This run uses the IHP SG13G2 PDK with a modified .lib file. The gates' delay, capacitance and power values were changed, so the results differ from those of the original IHP SG13G2. The other PDK files (.lef, .gds, wire RC) are unchanged.

<file path="src/rtl/pll_mon_pkg.sv">
// Shared types and helpers for the PLL lock monitor: state encoding and the
// timeout derivation used by the period counter.
package pll_mon_pkg;

  localparam logic [1:0] ST_IDLE_ENC    = 2'd0;
  localparam logic [1:0] ST_SYNC_ENC    = 2'd1;
  localparam logic [1:0] ST_MEASURE_ENC = 2'd2;
  localparam logic [1:0] ST_LOCKED_ENC  = 2'd3;

  typedef enum logic [1:0] {
    IDLE    = ST_IDLE_ENC,
    SYNC    = ST_SYNC_ENC,
    MEASURE = ST_MEASURE_ENC,
    LOCKED  = ST_LOCKED_ENC
  } pll_state_e;

  // First count value that can never be an in-tolerance period.
  function automatic int unsigned pll_timeout(input int unsigned period_nom,
                                              input int unsigned tol);
    return period_nom + tol + 1;
  endfunction

endpackage

</file>
<file path="src/rtl/pll_mon_edge_sync.sv">
// Brings the monitored clock into the clk domain through two flops and
// flags its rising edge using one further delay flop.
module pll_mon_edge_sync
  import pll_mon_pkg::*;
(
  input  logic clk,
  input  logic rst_n,
  input  logic async_in,
  output logic rise_c
);

  logic meta;
  logic sync;
  logic dly;

  always_ff @(posedge clk or negedge rst_n) begin
    if (!rst_n) begin
      meta <= 1'b0;
      sync <= 1'b0;
      dly  <= 1'b0;
    end else begin
      meta <= async_in;
      sync <= meta;
      dly  <= sync;
    end
  end

  assign rise_c = sync & ~dly;

endmodule

</file>
<file path="src/rtl/pll_lock_monitor.sv">
// Measures the period of an asynchronous monitored clock in clk cycles and
// reports lock / error status. Define PLL_LOCK_MONITOR_HIST_EN for min/max history.
module pll_lock_monitor
  import pll_mon_pkg::*;
#(
  parameter int unsigned PERIOD_NOM = 8,
  parameter int unsigned TOL        = 1,
  parameter int unsigned LOCK_COUNT = 16,
  parameter int unsigned CNT_W      = 8
) (
  input  logic             clk,
  input  logic             rst_n,
  input  logic             mon_clk,
  input  logic             enable,
  input  logic             err_clr,
  output logic             locked,
  output logic [CNT_W-1:0] period,
  output logic             period_vld,
  output logic             err,
  output logic [CNT_W-1:0] per_min,
  output logic [CNT_W-1:0] per_max
);

  localparam int unsigned RUN_W = $clog2(LOCK_COUNT + 1);
  localparam logic [CNT_W-1:0] TIMEOUT  = CNT_W'(pll_timeout(PERIOD_NOM, TOL));
  localparam logic [CNT_W-1:0] GOOD_LO  = CNT_W'(PERIOD_NOM - TOL);
  localparam logic [CNT_W-1:0] GOOD_HI  = CNT_W'(PERIOD_NOM + TOL);
  localparam logic [RUN_W-1:0] RUN_LOCK = RUN_W'(LOCK_COUNT);

  pll_state_e       state_q;
  pll_state_e       state_d;
  logic [CNT_W-1:0] cnt_q;
  logic [CNT_W-1:0] cnt_d;
  logic [RUN_W-1:0] run_q;
  logic [RUN_W-1:0] run_d;
  logic [RUN_W-1:0] run_inc;
  logic             locked_d;
  logic [CNT_W-1:0] period_d;
  logic             vld_d;
  logic             err_set;
  logic             err_d;
  logic             rise_c;
  logic             good_c;

  pll_mon_edge_sync u_edge_sync (
    .clk      (clk),
    .rst_n    (rst_n),
    .async_in (mon_clk),
    .rise_c   (rise_c)
  );

  assign good_c  = (cnt_q >= GOOD_LO) && (cnt_q <= GOOD_HI);
  assign run_inc = run_q + RUN_W'(1);

  // Next-state, counter and output decode.
  always_comb begin
    state_d  = state_q;
    cnt_d    = cnt_q;
    run_d    = run_q;
    locked_d = locked;
    period_d = period;
    vld_d    = 1'b0;
    err_set  = 1'b0;

    if (rise_c) begin
      cnt_d = CNT_W'(1);
    end else if (cnt_q != TIMEOUT) begin
      cnt_d = cnt_q + CNT_W'(1);
    end

    case (state_q)
      IDLE: begin
        cnt_d    = '0;
        run_d    = '0;
        locked_d = 1'b0;
        if (enable) begin
          state_d = SYNC;
        end
      end
      SYNC: begin
        run_d    = '0;
        locked_d = 1'b0;
        if (rise_c) begin
          state_d = MEASURE;
        end
      end
      MEASURE: begin
        if (rise_c) begin
          period_d = cnt_q;
          vld_d    = 1'b1;
          if (good_c) begin
            run_d = run_inc;
            if (run_inc == RUN_LOCK) begin
              state_d  = LOCKED;
              locked_d = 1'b1;
            end
          end else begin
            err_set = 1'b1;
            run_d   = '0;
          end
        end else if (cnt_q == TIMEOUT) begin
          err_set  = 1'b1;
          locked_d = 1'b0;
          run_d    = '0;
          state_d  = SYNC;
        end
      end
      LOCKED: begin
        if (rise_c) begin
          period_d = cnt_q;
          vld_d    = 1'b1;
          if (!good_c) begin
            err_set  = 1'b1;
            locked_d = 1'b0;
            run_d    = '0;
            state_d  = MEASURE;
          end
        end else if (cnt_q == TIMEOUT) begin
          err_set  = 1'b1;
          locked_d = 1'b0;
          run_d    = '0;
          state_d  = SYNC;
        end
      end
      default: begin
        state_d = IDLE;
      end
    endcase

    // Disabling overrides everything; err and period keep their values.
    if (!enable) begin
      state_d  = IDLE;
      cnt_d    = '0;
      run_d    = '0;
      locked_d = 1'b0;
      period_d = period;
      vld_d    = 1'b0;
      err_set  = 1'b0;
    end
  end

  // A new error beats a simultaneous clear.
  assign err_d = err_set | (err & ~err_clr);

  always_ff @(posedge clk or negedge rst_n) begin
    if (!rst_n) begin
      state_q    <= IDLE;
      cnt_q      <= '0;
      run_q      <= '0;
      locked     <= 1'b0;
      period     <= '0;
      period_vld <= 1'b0;
      err        <= 1'b0;
    end else begin
      state_q    <= state_d;
      cnt_q      <= cnt_d;
      run_q      <= run_d;
      locked     <= locked_d;
      period     <= period_d;
      period_vld <= vld_d;
      err        <= err_d;
    end
  end

`ifdef PLL_LOCK_MONITOR_HIST_EN
  // Running min/max of reported periods; err_clr restarts the history.
  always_ff @(posedge clk or negedge rst_n) begin
    if (!rst_n) begin
      per_min <= '1;
      per_max <= '0;
    end else if (err_clr) begin
      per_min <= '1;
      per_max <= '0;
    end else if (vld_d) begin
      if (period_d < per_min) begin
        per_min <= period_d;
      end
      if (period_d > per_max) begin
        per_max <= period_d;
      end
    end
  end
`else
  assign per_min = '0;
  assign per_max = '0;
`endif

endmodule
</file>
<file path="config.mk">
export PLATFORM = ihp-sg13g2
export DESIGN_NAME = pll_lock_monitor
export DESIGN_NICKNAME = d
export VERILOG_FILES = /design/src/rtl/pll_mon_pkg.sv /design/src/rtl/pll_mon_edge_sync.sv /design/src/rtl/pll_lock_monitor.sv
export SDC_FILE = /design/constraint.sdc
export NUM_CORES = 1
export LEC_CHECK = 0
export BUFFER_PORTS_ARGS = -buffer_cell sg13g2_buf_2
export CELL_PAD_IN_SITES_DETAIL_PLACEMENT = 0
export CELL_PAD_IN_SITES_GLOBAL_PLACEMENT = 1
export CORE_UTILIZATION = 45
export CTS_BUF_LIST = sg13g2_buf_2 sg13g2_buf_4 sg13g2_buf_8
export DETAILED_ROUTE_END_ITERATION = 10
export LIB_FILES = /design/modified/sg13g2_stdcell_typ_1p20V_25C.lib
export PLACE_DENSITY_LB_ADDON = 0.08
export SLEW_MARGIN = 30
export SYNTH_ARGS = -nofsm -noshare
export SYNTH_HDL_FRONTEND = slang
export SYNTH_SLANG_ARGS = --single-unit
</file>
<file path="constraint.sdc">
create_clock -name clk -period 1.7 [get_ports clk]
set_input_delay 0 -clock clk [delete_from_list [all_inputs] [get_ports clk]]
set_output_delay 0 -clock clk [all_outputs]
set_load 0.02 [all_outputs]
</file>
<file path="ihp-sg13g2_excerpts/config.mk">
# Some lines of ihp-sg13g2/config.mk
# A value set with ?= is a default, which the design's own settings replace.
export DONT_USE_CELLS += \
sg13g2_lgcp_1 \
sg13g2_sighold \
sg13g2_slgcp_1 \
sg13g2_dfrbp_2
export IO_PLACER_V ?= Metal2
export IO_PLACER_H ?= Metal3
export MIN_ROUTING_LAYER    ?= Metal2
export MAX_ROUTING_LAYER    ?= Metal5
</file>
<file path="ihp-sg13g2_excerpts/tech.lef">
# Some lines of ihp-sg13g2/lef/sg13g2_tech.lef
LAYER Metal2
  TYPE ROUTING ;
  DIRECTION VERTICAL ;
  PITCH 0.48 ;
  WIDTH 0.20 ;
END Metal2
LAYER Metal3
  TYPE ROUTING ;
  DIRECTION HORIZONTAL ;
  PITCH 0.42 ;
  WIDTH 0.20 ;
END Metal3
LAYER Metal4
  TYPE ROUTING ;
  DIRECTION VERTICAL ;
  PITCH 0.48 ;
  WIDTH 0.20 ;
END Metal4
LAYER Metal5
  TYPE ROUTING ;
  DIRECTION HORIZONTAL ;
  PITCH 0.42 ;
  WIDTH 0.20 ;
END Metal5
# Some lines of ihp-sg13g2/lef/sg13g2_stdcell.lef
SITE CoreSite
  CLASS CORE ;
  SIZE 0.48 BY 3.78 ;
END CoreSite
</file>
<file path="ihp-sg13g2_excerpts/setRC.tcl">
# Some lines of ihp-sg13g2/setRC.tcl
# Resistance in kohm and capacitance in pF, per um of wire. Final timing uses extracted values instead.
set_layer_rc -layer Metal2 -resistance 2.53519E-03 -capacitance 1.69121E-04
set_layer_rc -layer Metal3 -resistance 1.54329E-03 -capacitance 1.82832E-04
set_layer_rc -layer Metal4 -resistance 6.31424E-04 -capacitance 1.66454E-04
set_layer_rc -layer Metal5 -resistance 6.84051E-04 -capacitance 8.57431E-05
set_wire_rc -signal -resistance 2.07259E-03 -capacitance 1.73072E-04
set_wire_rc -clock -resistance 2.48603E-03 -capacitance 1.44812E-04
</file>
<file path="ihp-sg13g2_excerpts/modified/cells.lib">
/* Modified .lib (not the original IHP SG13G2 values) */
/* An excerpt, not the whole library; the values are the modified ones that the flow read. It holds,
   for a selection of cell families, the type with the most total area after synthesis of run 1. It
   also covers part of the worst setup path after synthesis of run 1. Some of that path's arcs have
   their delay table, with only the index points near the path's slews and loads. Where several
   tables fit an arc's edges, the slowest sets its delay; tables that set no delay on this path are
   left out. Further tables are examples, with their first few index points only. Other cells,
   attributes and tables are omitted. */
/* /design/modified/sg13g2_stdcell_typ_1p20V_25C.lib (modified) */
library (sg13g2_stdcell_typ_1p20V_25C) {
  delay_model : table_lookup;
  capacitive_load_unit (1,pf);
  leakage_power_unit : "1pW";
  time_unit : "1ns";
  voltage_unit : "1V";
  nom_voltage : 1.2;
  power_lut_template (POWER_7x7ds1) {
    variable_1 : input_transition_time;
    variable_2 : total_output_net_capacitance;
  }
  lu_table_template (TIMING_DELAY_7x7ds1) {
    variable_1 : input_net_transition;
    variable_2 : total_output_net_capacitance;
  }
  power_lut_template (passive_POWER_7x1ds1) {
    variable_1 : input_transition_time;
  }
  cell (sg13g2_a21oi_1) {
    area : 9.072;
    cell_leakage_power : 326.259;
    pin (Y) {
      direction : "output";
      function : "!((A1*A2)+B1)";
      max_capacitance : 0.3;
    }
    pin (A1) {
      direction : "input";
      capacitance : 0.00277281;
    }
    pin (A2) {
      direction : "input";
      capacitance : 0.00280553;
    }
    pin (B1) {
      direction : "input";
      capacitance : 0.00264803;
    }
  }
  cell (sg13g2_a221oi_1) {
    area : 14.5152;
    pin (Y) {
      direction : "output";
      function : "!((A1*A2)+(B1*B2)+C1)";
      max_capacitance : 0.3;
      timing () {
        related_pin : "A1";
        timing_sense : negative_unate;
        timing_type : combinational;
        when : "(A2 * !B1 * !B2 * !C1)";
        cell_fall (TIMING_DELAY_7x7ds1) {
          index_1 ("0.0186, 0.0966");
          index_2 ("0.001, 0.0234");
          values ( \
            "0.0400227, 0.118093", \
            "0.0681959, 0.150948" \
          );
        }
      }
    }
    pin (A1) {
      direction : "input";
      capacitance : 0.00272923;
    }
    pin (A2) {
      direction : "input";
      capacitance : 0.00276227;
    }
    pin (B1) {
      direction : "input";
      capacitance : 0.00269057;
    }
    pin (B2) {
      direction : "input";
      capacitance : 0.00277894;
    }
    pin (C1) {
      direction : "input";
      capacitance : 0.00262743;
    }
  }
  cell (sg13g2_and2_1) {
    area : 9.072;
    cell_leakage_power : 302.742;
    pin (X) {
      direction : "output";
      function : "(A*B)";
      max_capacitance : 0.3;
    }
    pin (A) {
      direction : "input";
      capacitance : 0.00170352;
    }
    pin (B) {
      direction : "input";
      capacitance : 0.0016992;
    }
  }
  cell (sg13g2_and4_1) {
    area : 14.5152;
    pin (X) {
      direction : "output";
      function : "(A*B*C*D)";
      max_capacitance : 0.3;
      timing () {
        related_pin : "C";
        timing_sense : positive_unate;
        timing_type : combinational;
        cell_rise (TIMING_DELAY_7x7ds1) {
          index_1 ("0.0966, 0.174, 0.3294");
          index_2 ("0.001, 0.0234, 0.039");
          values ( \
            "0.178744, 0.269763, 0.319292", \
            "0.202261, 0.294532, 0.344195", \
            "0.239289, 0.335002, 0.385049" \
          );
        }
      }
    }
    pin (A) {
      direction : "input";
      capacitance : 0.00158775;
    }
    pin (B) {
      direction : "input";
      capacitance : 0.00167218;
    }
    pin (C) {
      direction : "input";
      capacitance : 0.0016691;
    }
    pin (D) {
      direction : "input";
      capacitance : 0.00167443;
    }
  }
  cell (sg13g2_buf_1) {
    area : 7.2576;
    cell_leakage_power : 156.65;
    pin (X) {
      direction : "output";
      function : "A";
      max_capacitance : 0.3;
    }
    pin (A) {
      direction : "input";
      capacitance : 0.00196915;
    }
  }
  cell (sg13g2_buf_2) {
    area : 9.072;
    pin (X) {
      direction : "output";
      function : "A";
      max_capacitance : 0.6;
      timing () {
        related_pin : "A";
        timing_sense : positive_unate;
        timing_type : combinational;
        cell_rise (TIMING_DELAY_7x7ds1) {
          index_1 ("0.0186, 0.0966, 0.174");
          index_2 ("0.001, 0.0468");
          values ( \
            "0.0493401, 0.111058", \
            "0.0822874, 0.144956", \
            "0.103605, 0.167578" \
          );
        }
      }
    }
    pin (A) {
      direction : "input";
      capacitance : 0.00227876;
    }
  }
  cell (sg13g2_dfrbpq_1) {
    area : 48.9888;
    cell_leakage_power : 1015.93;
    pin (Q) {
      direction : "output";
      function : "IQ";
      max_capacitance : 0.3;
      timing () {
        related_pin : "CLK";
        timing_sense : non_unate;
        timing_type : rising_edge;
        cell_fall (TIMING_DELAY_7x7ds1) {
          index_1 ("0.0186, 0.0966");
          index_2 ("0.001, 0.0234, 0.039");
          values ( \
            "0.155828, 0.211209, 0.246168", \
            "0.193813, 0.249322, 0.284419" \
          );
        }
      }
    }
    pin (CLK) {
      direction : "input";
      capacitance : 0.00285277;
      internal_power () {
        rise_power (passive_POWER_7x1ds1) {
          index_1 ("0.0186, 0.0966, 0.174");
          values ( \
            "0.00806416, 0.00778216, 0.00780144" \
          );
        }
      }
    }
    pin (D) {
      direction : "input";
      capacitance : 0.00146221;
    }
    pin (RESET_B) {
      direction : "input";
      capacitance : 0.00523926;
    }
    ff (IQ,IQN) {
      clear : "RESET_B'";
      clocked_on : "CLK";
      next_state : "D";
    }
  }
  cell (sg13g2_inv_1) {
    area : 5.4432;
    cell_leakage_power : 114.666;
    pin (Y) {
      direction : "output";
      function : "!(A)";
      max_capacitance : 0.3;
      timing () {
        related_pin : "A";
        timing_sense : negative_unate;
        timing_type : combinational;
        cell_rise (TIMING_DELAY_7x7ds1) {
          index_1 ("0.0186, 0.0966");
          index_2 ("0.001, 0.0234, 0.039");
          values ( \
            "0.0143953, 0.0594278, 0.0896959", \
            "0.0278834, 0.0891653, 0.120639" \
          );
        }
      }
    }
    pin (A) {
      direction : "input";
      capacitance : 0.00226529;
    }
  }
  cell (sg13g2_mux2_1) {
    area : 18.144;
    cell_leakage_power : 674.969;
    pin (X) {
      direction : "output";
      function : "(!S*A0)+(S*A1)";
      max_capacitance : 0.3;
      timing () {
        related_pin : "A0";
        timing_sense : positive_unate;
        timing_type : combinational;
        cell_rise (TIMING_DELAY_7x7ds1) {
          index_1 ("0.0186, 0.0966, 0.174");
          index_2 ("0.001, 0.0234, 0.039");
          values ( \
            "0.0987584, 0.187037, 0.242526", \
            "0.143152, 0.231846, 0.287456", \
            "0.173361, 0.263172, 0.31896" \
          );
        }
      }
      internal_power () {
        related_pin : "S";
        rise_power (POWER_7x7ds1) {
          index_1 ("0.0186, 0.0966");
          index_2 ("0.001, 0.0234, 0.039");
          values ( \
            "0.00953061, 0.00993024, 0.00995911", \
            "0.0094347, 0.00981407, 0.00987539" \
          );
        }
      }
    }
    pin (A0) {
      direction : "input";
      capacitance : 0.00189077;
    }
    pin (A1) {
      direction : "input";
      capacitance : 0.00196153;
    }
    pin (S) {
      direction : "input";
      capacitance : 0.00343421;
    }
  }
  cell (sg13g2_nand2_1) {
    area : 7.2576;
    cell_leakage_power : 144.617;
    pin (Y) {
      direction : "output";
      function : "!(A*B)";
      max_capacitance : 0.3;
      timing () {
        related_pin : "A";
        timing_sense : negative_unate;
        timing_type : combinational;
        cell_rise (TIMING_DELAY_7x7ds1) {
          index_1 ("0.0186, 0.0966");
          index_2 ("0.001, 0.0234");
          values ( \
            "0.0215821, 0.0825173", \
            "0.0415203, 0.123037" \
          );
        }
      }
    }
    pin (A) {
      direction : "input";
      capacitance : 0.00253962;
    }
    pin (B) {
      direction : "input";
      capacitance : 0.00262075;
    }
  }
  cell (sg13g2_nor2_1) {
    area : 7.2576;
    cell_leakage_power : 209.796;
    pin (Y) {
      direction : "output";
      function : "!(A+B)";
      max_capacitance : 0.3;
    }
    pin (A) {
      direction : "input";
      capacitance : 0.00291905;
    }
    pin (B) {
      direction : "input";
      capacitance : 0.0028023;
    }
  }
  cell (sg13g2_nor3_1) {
    area : 9.072;
    pin (Y) {
      direction : "output";
      function : "!(A+B+C)";
      max_capacitance : 0.3;
      timing () {
        related_pin : "C";
        timing_sense : negative_unate;
        timing_type : combinational;
        cell_fall (TIMING_DELAY_7x7ds1) {
          index_1 ("0.0186, 0.0966, 0.174");
          index_2 ("0.001, 0.0234");
          values ( \
            "0.0233868, 0.0718409", \
            "0.0464749, 0.117054", \
            "0.0586141, 0.150711" \
          );
        }
      }
    }
    pin (A) {
      direction : "input";
      capacitance : 0.00289054;
    }
    pin (B) {
      direction : "input";
      capacitance : 0.00290137;
    }
    pin (C) {
      direction : "input";
      capacitance : 0.00278281;
    }
  }
  cell (sg13g2_nor4_2) {
    area : 21.7728;
    pin (Y) {
      direction : "output";
      function : "!(A+B+C+D)";
      max_capacitance : 0.6;
      timing () {
        related_pin : "C";
        timing_sense : negative_unate;
        timing_type : combinational;
        cell_rise (TIMING_DELAY_7x7ds1) {
          index_1 ("0.0186, 0.0966, 0.174");
          index_2 ("0.001, 0.0468, 0.078");
          values ( \
            "0.0896598, 0.359176, 0.539929", \
            "0.112862, 0.384776, 0.566076", \
            "0.128458, 0.408579, 0.590113" \
          );
        }
      }
    }
    pin (A) {
      direction : "input";
      capacitance : 0.00552852;
    }
    pin (B) {
      direction : "input";
      capacitance : 0.00548847;
    }
    pin (C) {
      direction : "input";
      capacitance : 0.00544518;
    }
    pin (D) {
      direction : "input";
      capacitance : 0.00531261;
    }
  }
  cell (sg13g2_o21ai_1) {
    area : 9.072;
    cell_leakage_power : 272.276;
    pin (Y) {
      direction : "output";
      function : "!((A1+A2)*B1)";
      max_capacitance : 0.3;
      timing () {
        related_pin : "A1";
        timing_sense : negative_unate;
        timing_type : combinational;
        cell_rise (TIMING_DELAY_7x7ds1) {
          index_1 ("0.0186, 0.0966, 0.174");
          index_2 ("0.001, 0.0234");
          values ( \
            "0.0507995, 0.169957", \
            "0.0724647, 0.194584", \
            "0.0865518, 0.215661" \
          );
        }
      }
      internal_power () {
        related_pin : "B1";
        rise_power (POWER_7x7ds1) {
          index_1 ("0.0186, 0.0966");
          index_2 ("0.001, 0.0234, 0.039");
          values ( \
            "0.00162257, 0.00211461, 0.00210731", \
            "0.00147563, 0.00188848, 0.00192582" \
          );
        }
      }
    }
    pin (A1) {
      direction : "input";
      capacitance : 0.00232637;
    }
    pin (A2) {
      direction : "input";
      capacitance : 0.00230501;
    }
    pin (B1) {
      direction : "input";
      capacitance : 0.00221464;
    }
  }
  cell (sg13g2_or2_1) {
    area : 9.072;
    cell_leakage_power : 166.598;
    pin (X) {
      direction : "output";
      function : "(A+B)";
      max_capacitance : 0.3;
      timing () {
        related_pin : "A";
        timing_sense : positive_unate;
        timing_type : combinational;
        cell_rise (TIMING_DELAY_7x7ds1) {
          index_1 ("0.0186, 0.0966");
          index_2 ("0.001, 0.0234");
          values ( \
            "0.054112, 0.117447", \
            "0.0897892, 0.153627" \
          );
        }
      }
    }
    pin (A) {
      direction : "input";
      capacitance : 0.00187625;
    }
    pin (B) {
      direction : "input";
      capacitance : 0.00174581;
    }
  }
  cell (sg13g2_tielo) {
    area : 7.2576;
    cell_leakage_power : 115.696;
    pin (L_LO) {
      direction : "output";
      function : "0";
    }
  }
  cell (sg13g2_xnor2_1) {
    area : 14.5152;
    cell_leakage_power : 500.551;
    pin (Y) {
      direction : "output";
      function : "!(A^B)";
      max_capacitance : 0.3;
      timing () {
        related_pin : "A";
        timing_sense : non_unate;
        timing_type : combinational;
        cell_rise (TIMING_DELAY_7x7ds1) {
          index_1 ("0.0186, 0.0966");
          index_2 ("0.001, 0.0234");
          values ( \
            "0.0456927, 0.156589", \
            "0.0688278, 0.18361" \
          );
        }
      }
    }
    pin (A) {
      direction : "input";
      capacitance : 0.00483474;
    }
    pin (B) {
      direction : "input";
      capacitance : 0.00437595;
    }
  }
}
</file>
Results with the modified .lib:
## Yosys cells after proc, flatten, opt, wreduce, memory -nomap -nowiden

Cells that the tools add are included.

- Register bits after elaboration: 29
- Bits of input ports: 5
- Word-level logic and storage cells: 73

- $add $sub $neg: 2
- $lt $le $gt $ge: 2
- Equality and inequality tests: 11
- Muxes and demuxes: 36
- Bitwise logic cells: 5
- Reductions and logical operators: 7

Operators by type and width:

| operator | count |
|---|---|
| $mux W8 | 4 |
| $mux W5 | 6 |
| $mux W2 | 8 |
| $mux W1 | 15 |
| $pmux W5 S3 | 1 |
| $ne A4 B4 Y1 const B | 3 |
| $add A8 B1 Y8 const B | 1 |
| $eq A8 B4 Y1 const B | 1 |
| $ge A8 B3 Y1 const B | 1 |
| $le A8 B4 Y1 const B | 1 |
| $ne A8 B4 Y1 const B | 1 |
| $pmux W2 S4 | 1 |
| $reduce_and A3 Y1 | 2 |
| $add A5 B1 Y5 const B | 1 |
| $eq A5 B5 Y1 const B | 1 |
| $eq A2 B2 Y1 const B | 2 |
| $ne A4 B1 Y1 const B | 1 |
| $reduce_and A4 Y1 | 1 |
| $reduce_or A2 Y1 | 2 |
| $ne A3 B3 Y1 const B | 1 |
| $pmux W1 S3 | 1 |
| $and A1 B1 Y1 | 2 |
| $eq A2 B1 Y1 const B | 1 |
| $logic_not A2 Y1 | 1 |
| other kinds (3) | 4 |

## Depth between registers and ports, before layout

Gate-level depths: netlist of run 1.

- Word-level depth: 7
- Gate-level depth with buffers: 7
- Depth with buffers taken out: 5

## By module

A second synthesis of run 1 with hierarchy kept.

- Cells, all modules: 150
- Area, all modules: 2580.1 um2

By module, submodules not included:

| module | instances | cells an instance | area each (um2) |
|---|---|---|---|
| pll_lock_monitor | 1 | 146 | 2420.4 |
| pll_mon_edge_sync | 1 | 4 | 159.7 |

## Worst setup path before layout of run 1

Ideal clock, no wire load.

- Path type: reg-to-reg
- Start point: reg cnt_q[4]
- End point: reg locked
- Arrival: 0.792 ns
- Data required time: 1.570 ns
- Slack: 0.778 ns
- Cell stages (with the launch flop): 7
- Path buffers: 1
- Cells stage by stage: dfrbpq_1 -> nor4_2 -> and4_1 -> buf_2 -> nor3_1 -> nor2_2 -> a221oi_1

- Longest elaborated chain between the ends: 5
- Elaborated cells on any way between the ends: 12
- Those cells by class: order compare: 2; eq/ne: 3; mux: 5; reduce/logical: 2

Ends and longest elaborated chain:

| item | line | source |
|---|---|---|
| start, declared | pll_lock_monitor.sv:32 | `logic [CNT_W-1:0] cnt_q;` |
| start signal, assigned | pll_lock_monitor.sv:156 | `cnt_q <= cnt_d;` |
| parallel branches: the longest is 5 deep, another holds $ge A8 B3 Y1 | - |  |
| end signal, assigned | pll_lock_monitor.sv:158 | `locked <= locked_d;` |
| end, declared | pll_lock_monitor.sv:16 | `output logic locked,` |

Parallel ways; which one is timed is not known.
A chain may end at the register's enable or synchronous reset.

## Worst setup path after layout of run 1

- Start point: reg cnt_q[1]
- End point: reg locked

Same word-level chain as after synthesis.

## Use of the excerpt's cells after synthesis of run 1

Cells by type:

| library cell | count | area (um2) |
|---|---|---|
| dfrbpq_1 | 29 | 1420.7 |
| mux2_1 | 7 | 127.0 |
| o21ai_1 | 14 | 127.0 |
| buf_1 | 16 | 116.1 |
| nor2_1 | 16 | 116.1 |
| inv_1 | 12 | 65.3 |
| nand2_1 | 8 | 58.1 |
| xnor2_1 | 4 | 58.1 |
| nor4_2 | 2 | 43.5 |
| a21oi_1 | 4 | 36.3 |
| and2_1 | 3 | 27.2 |
| buf_2 | 2 | 18.1 |
| nor3_1 | 2 | 18.1 |
| a221oi_1 | 1 | 14.5 |
| and4_1 | 1 | 14.5 |
| or2_1 | 1 | 9.1 |
| tielo | 1 | 7.3 |
| types not in the excerpt (14) | 30 | 335.6 |
| total | 153 | 2612.7 |

## Worst setup path after synthesis of run 1, arc by arc

Ideal clock, no wire load.

- Path type: reg-to-reg
- Launch clock arrival: 0.0000 ns

Arcs:

| library cell | timing arc | edges | input transition (ns) | fanout | load (pF) | cell delay (ns) | output arrival (ns) |
|---|---|---|---|---|---|---|---|
| dfrbpq_1 | CLK -> Q | rise -> fall | 0.0000 | 5 | 0.0172 | 0.1869 | 0.1869 |
| nor4_2 | C -> Y | fall -> rise | 0.0616 | 3 | 0.0090 | 0.1498 | 0.3367 |
| and4_1 | C -> X | rise -> rise | 0.1370 | 1 | 0.0023 | 0.1964 | 0.5331 |
| buf_2 | A -> X | rise -> rise | 0.0408 | 5 | 0.0133 | 0.0753 | 0.6084 |
| nor3_1 | C -> Y | rise -> fall | 0.0349 | 1 | 0.0056 | 0.0391 | 0.6476 |
| nor2_2 | A -> Y | fall -> rise | 0.0482 | 5 | 0.0128 | 0.0831 | 0.7307 |
| a221oi_1 | A1 -> Y | rise -> fall | 0.0722 | 1 | 0.0015 | 0.0611 | 0.7918 |

- Arrival: 0.7918 ns
- Data required time: 1.5698 ns
- Slack: 0.7781 ns

Results with the modified .lib:
==> flow_summary_export.csv, run 1 <==
group,metric,value,unit
cts,cts_tree,"done",
layout,fin_area,0.002976,mm²
pwr,total_power,0.001171,W
cts,clockRootBuffer,"buf_4",
sta,tns,0,ps
synth,synth_flop_cell,"dfrbpq_1",
layout,fin_cells,185,
outcome,status,"finished clean",
floorplan,row_count,19,
synth,seq_area_frac_synth,54.38,%
synth,yosysUniqueCellTypes,31,
sta,setup_viol,0,
flow_run,maxCapViolCount,0,
synth,ys_ff_latch,29,
drt,firstDrtPassIters,3,
floorplan,dieArea,0.01236,mm²
global_routing,antenna_found_initial,0,
floorplan,nWellTaps,0,
pwr,p_per_area,393.7,mW/mm²
sta,worstMarginPinSlew,204.7,ps
cts,h-tree-depth,3,
layout,drive_above_1_share,18.38,%
sta,max_freq,0.9109,GHz
sta,hold_violations,0,
synth,synth_area_leader_cell,"dfrbpq_1",
sta,finalCritPeriodShare,64.58,%
drt,vias_per_cell,5.481,
floorplan,pin_count,32,
global_routing,grt_overflow_total,0,
synth,avgSynthCellArea,17.08,µm²
global_routing,grt_util_metal2,11.32,%
place,io_buffers,15,
layout,n_antenna_cell,0,
worst_hold_path,hp-class,"input port to async pin",
global_routing,grt_pass1_wl,6573,µm
sta,rsz0062_at_grt,"no",
layout,nets,189,
place,place_hpwl,3112,µm
critical_path,crit_path_cell_trace,"and3_1 -> nor2_1 -> nor4_2 -> nor2_2 -> a221oi_1",
sta,drv_fanout,0,
global_routing,top_usage_layer,"Metal2",
cts,clk_latency,180,ps
critical_path,max_stage_delay,250,ps
sta,drv_slew,0,
global_routing,grt_use_metal4,0,%
place,routabilityCongestion,0.5607,
drt,ant_nets,0,
synth,synth_top_area_share,54.38,%
drt,drtIter0Drc,51,
pwr,p_leak,328.5,nW
drt,routed_wirelength,3976,µm
pwr,ir_drop,5.585,mV
place,placed_area,0.002752,mm²
sta,maxSlewHeadroom,91.84,%
floorplan,core_area,0.005447,mm²
synth,ys_warn_count,1,
critical_path,start_kind,"flop",
synth,synth.cell_area,0.002613,mm²
global_routing,grt_usage,4.944,%
sta,skew,4.525,ps
critical_path,crit_path_end_kind,"flop",
synth,synthTopCellsByCount,"dfrbpq_1, buf_1, nor2_1",
global_routing,gr-usage-metal3,8.738,%
drt,wire_per_inst,21.49,µm
cts,cts_buffer_depth,2,
critical_path,required,1750,ps
synth,synth_cells,153,
global_routing,grt_max_degree,9,
sta,min_period,1098,ps
synth,ys_top_cells_by_area,"dfrbpq_1, mux2_1, o21ai_1",
critical_path,crit_buf_inv,0,
cts,clk_pin_slew,30,ps
place,dp_cells,170,
global_routing,grt_pass1_vias,1105,
floorplan,start_util,47.97,%
drt,drcViolationCount,0,
drt,num_vias,1014,
floorplan,die_x,111.2,µm
layout,syn_to_final_growth,13.89,%
critical_path,critPathMaxFanout,7,
synth,yosysMostFrequentCell,"dfrbpq_1",
critical_path,crit_path_top_delay_cell,"dfrbpq_1",
critical_path,crit_family,"simple AND/OR/NAND/NOR gates",
cts,cts_resized,0,
cts,cts_setup_buffers,0,
critical_path,crit_arrival,1150,ps
cts,holdBufCountCts,3,
cts,cts_sinks,29,
critical_path,critPathKind,"flop to flop",
cts,numCtsBuffers,9,
floorplan,dieHeight,111.2,µm
## final cells by class
type / count / area (µm²)
clock buffer: 12 / 174.2
fill: 324 / 2471
inverter: 12 / 65.32
multi-input combinational: 92 / 970.7
sequential: 29 / 1421
tie: 16 / 116.1
timing repair buffer: 24 / 228.6
## metrics by stage
step | utilization (%) | setup WS (ps) | hold WS (ps)
after floorplan | - | 778.1 | 32.55
after global placement | 50.53 | 628.8 | 86.49
after detailed placement | 50.53 | 609.8 | 85.38
after CTS | 54.63 | 599.2 | 14.75
after global routing | 54.63 | 481.4 | 11.63
final | 54.63 | 602.2 | 24.92
## routing by layer
layer | wire length (µm) | vias up | part of all wire, %
Metal4 | 70 | 0 | 1.8
Metal3 | 2050 | 9 | 52
Metal1 | - | 557 | -
Metal2 | 1855 | 448 | 47
Metal5 | 0 | - | 0
## sequential cells by signal, indices dropped and copies added, names as in the netlist, 2 cells and up
name,cells
run_q,5
cnt_q,8
state_q,2
period,8
## cells by family after synthesis
kind of cell	synth area share [%]
compound gates	8.122
xor+xnor	4.445
buf+inv	8.195
flops	54.38
mux	5.625
other cells	0.2778
simple gates	18.96
## worst paths after layout
| path | start | to | slack [ps] | cells past startpoint |
|---|---|---|---|---|
| worst max register to register | cnt_q[1] | locked | 600 | 5 |
| worst max-delay path | cnt_q[1] | locked | 600 | 5 |
| worst min-delay path | rst_n | err | 20 | 1 |
| worst min register to register | u_edge_sync.meta | u_edge_sync.sync | 200 | 0 |
| min in group clk | u_edge_sync.meta | u_edge_sync.sync | 200 | 0 |
| max in group asynchronous | rst_n | period[2] | 1260 | 3 |
## cells in the final DEF (no fill, tap or decap), types with 3 or more instances in the layout
master	count
dfrbpq_1	29
nor2_1	16
tielo	16
buf_2	15
o21ai_1	14
inv_1	12
buf_4	12
nand2_1	8
mux2_1	7
buf_1	6
nand2b_1	5
nor2b_1	5
xor2_1	4
xnor2_1	4
a21oi_1	4
and2_1	3
nand3_1	3
dlygate4sd3_1	3
## power by group
group          switching (W)  internal, W  total [W]
clock               0.000158     0.000244   0.000401
sequential         0.0000117     0.000690   0.000701
combinational      0.0000456    0.0000231  0.0000688
total               0.000215     0.000956    0.00117
(Power assumes the default switching activity.)
==> inputs of run 2 (changes only) <==
- ABC_AREA: not set -> 1
- CORE_UTILIZATION: 45 -> 39
- clock period: 1.7 -> 0.95 ns (I/O delays scaled with it)
Results with the modified .lib:
==> run 2 against run 1 <==
  * Synthesized cell count grew 20%
  * First-iteration DRC count shrank 2.0%
  * Largest cell class unchanged
  * Register-to-register slack lost 550 ps
  * Non-clock buffer count grew 15
  * Wire length grew 17%
  * Maximum frequency grew 22%
  * Largest power group unchanged
  * Critical endpoint is now run_q[4]
==> flow_summary_export.csv, run 2 <==
group,metric,value,unit
sta,drv_slew,0,
layout,layout_common_cells,"o21ai_1, dfrbpq_1, inv_1",
pwr,p_leak,435.5,nW
cts,clk_latency,190,ps
sta,hold_violations,0,
critical_path,crit_arrival,970,ps
drt,drcViolationCount,0,
sta,max_freq,1.115,GHz
layout,nets,235,
synth,yosysUniqueCellTypes,20,
outcome,status,"finished clean",
drt,vias_per_cell,5.385,
cts,cts_sinks,29,
pwr,p_per_area,749.3,mW/mm²
synth,synth_top_area_share,53.19,%
global_routing,grt_overflow_total,0,
floorplan,nWellTaps,0,
pwr,ir_drop,5.828,mV
floorplan,die_x,117.8,µm
layout,syn_to_final_growth,18.95,%
critical_path,r2r_cells,8,
sta,drv_fanout,0,
drt,routed_wirelength,4653,µm
critical_path,crit_family,"simple AND/OR/NAND/NOR gates",
critical_path,crit_path_end_kind,"flop",
floorplan,dieArea,0.01387,mm²
layout,drive_above_1_share,23.38,%
critical_path,start_kind,"flop",
sta,skew,2.582,ps
floorplan,start_util,40.99,%
worst_hold_path,worst_hold_path.num_cells,3,
layout,regArea,0.001426,mm²
global_routing,antenna_found_initial,0,
critical_path,crit_cells,8,
global_routing,grt_pass1_vias,1286,
floorplan,core_area,0.006516,mm²
synth,synth_area_leader_cell,"dfrbpq_1",
synth,synthTopCellsByCount,"dfrbpq_1, inv_1, o21ai_1",
floorplan,pin_count,32,
global_routing,grt_max_degree,9,
cts,cts_buffer_depth,2,
place,place_hpwl,3586,µm
sta,hold_slack,19.70,ps
synth,synth_cells,183,
cts,h-tree-depth,3,
synth,ys_warn_count,1,
synth,ys_ff_latch,29,
cts,clockRootBuffer,"buf_4",
critical_path,crit_path_cell_trace,"nor2_2 -> nand2_2 -> nor2_2 -> nand2_2 -> buf_2 -> o21ai_1 -> o21ai_1 -> nand2_1",
global_routing,grt_usage,5.069,%
worst_hold_path,hp-class,"input port to flop",
place,io_buffers,15,
sta,min_period,897.1,ps
sta,maxSlewHeadroom,92.65,%
critical_path,crit_path_top_delay_cell,"dfrbpq_2",
layout,multi_input_area,992.5,µm²
floorplan,row_count,21,
sta,setup_viol,0,
global_routing,grt_pass1_wl,7459,µm
cts,clk_pin_slew,30,ps
critical_path,max_stage_delay,200,ps
drt,wire_per_inst,20.14,µm
synth,ys_top_cells_by_area,"dfrbpq_1, o21ai_1, nor2_1",
critical_path,critPathKind,"flop to flop",
place,routabilityCongestion,0.5426,
drt,num_vias,1244,
layout,largestRegisters,"cnt_q: 8 flops, period: 8 flops, run_q: 5 flops",
sta,worstMarginPinSlew,184.3,ps
critical_path,crit_buf_inv,1,
drt,ant_nets,0,
layout,n_antenna_cell,0,
cts,cts_tree,"done",
layout,nFillCells,406,
floorplan,dieHeight,117.8,µm
synth,avgSynthCellArea,14.59,µm²
synth,seq_area_frac_synth,53.19,%
synth,synth_flop_cell,"dfrbpq_1",
sta,finalCritPeriodShare,94.43,%
drt,drtIter0Drc,50,
synth,yosysMostFrequentCell,"dfrbpq_1",
critical_path,critPathMaxFanout,5,
critical_path,required,1020,ps
synth,synth.cell_area,0.002671,mm²
cts,numCtsBuffers,9,
flow_run,maxCapViolCount,0,
layout,utilization,48.76,%
drt,firstDrtPassIters,4,
==> run 2: cell count changes in the layout (fill, tap and decap cells not counted), moves of 6 or more <==
cell / change
buf_1: +14
inv_1: +13
nand2_1: +12
o21ai_1: +12
nor2_2: +8
nand2_2: +6
==> run 2: report_power, final <==
group	total, W	switching [W]	internal (W)
Sequential	0.00133	0.0000331	0.00130
Combinational	0.000319	0.000214	0.000106
Clock	0.000726	0.000290	0.000436
Total	0.00238	0.000537	0.00184
==> run 2: repair_timing <==
item / 4_1_cts / 5_1_grt
setup endpoints to repair: 1 / 10
pin swaps: 0 / 7
hold buffers: 1 / 0
setup buffers: 1 / 7
gates resized for setup: 0 / 14
endpoints found under the hold margin: 1 / 0
==> run 2: cell families (layout without fill, tap and decap cells) <==
group / count (synthesis) / count (layout) / synth area share [%]
compound gates: 34 / 34 / 11.68
buf+inv: 44 / 77 / 10.80
flops: 29 / 29 / 53.19
mux: 2 / 2 / 1.359
other cells: 1 / 16 / 0.2717
simple gates: 73 / 73 / 22.69
==> run 2: cell type report <==
cell class                      count  share of cell area [%]
Sequential cell                    29                   44.89
Tie cell                           16                   3.655
Clock buffer                       12                   5.483
Multi-Input combinational cell    109                   31.24
Timing Repair Buffer               39                   10.22
Inverter                           26                   4.512
==> run 2: metal layers <==
layer | up-vias | track usage, % | wire length (µm)
Metal1 | 666 | - | -
Metal2 | 551 | 12.32 | 2282
Metal3 | 27 | 8.432 | 2260
Metal4 | 0 | 0 | 110
Metal5 | - | 0 | 0
==> run 2: tightest hold or removal path, cell delays in order <==
cell      delay [ps]
buf_2             40
nand2b_1          60
nand3_1           60
==> run 2: per-stage QoR <==
stage                     setup WS (ps)  setup TNS, ps  cell area, µm²  power (W)  cells
after detailed placement         0.6221              0            2879   0.001655    210
after floorplan                   143.7              0            2780   0.001545    198
final                             52.91              0            3177   0.002380    231
after global routing            -0.4475        -0.4475            3177   0.002510    231
after global placement            39.99              0            2879   0.001651    210
after CTS                         16.13              0            3079   0.002394    224
==> run 2: final timing paths <==
check / from / end / slack (ps)
setup / recovery: cnt_q[7] / run_q[4] / 50
hold / removal: err_clr / err / 20
setup reg to reg: cnt_q[7] / run_q[4] / 50
hold reg to reg: u_edge_sync.meta / u_edge_sync.sync / 200
max in group asynchronous: rst_n / locked / 670
min in group asynchronous: rst_n / u_edge_sync.meta / 30
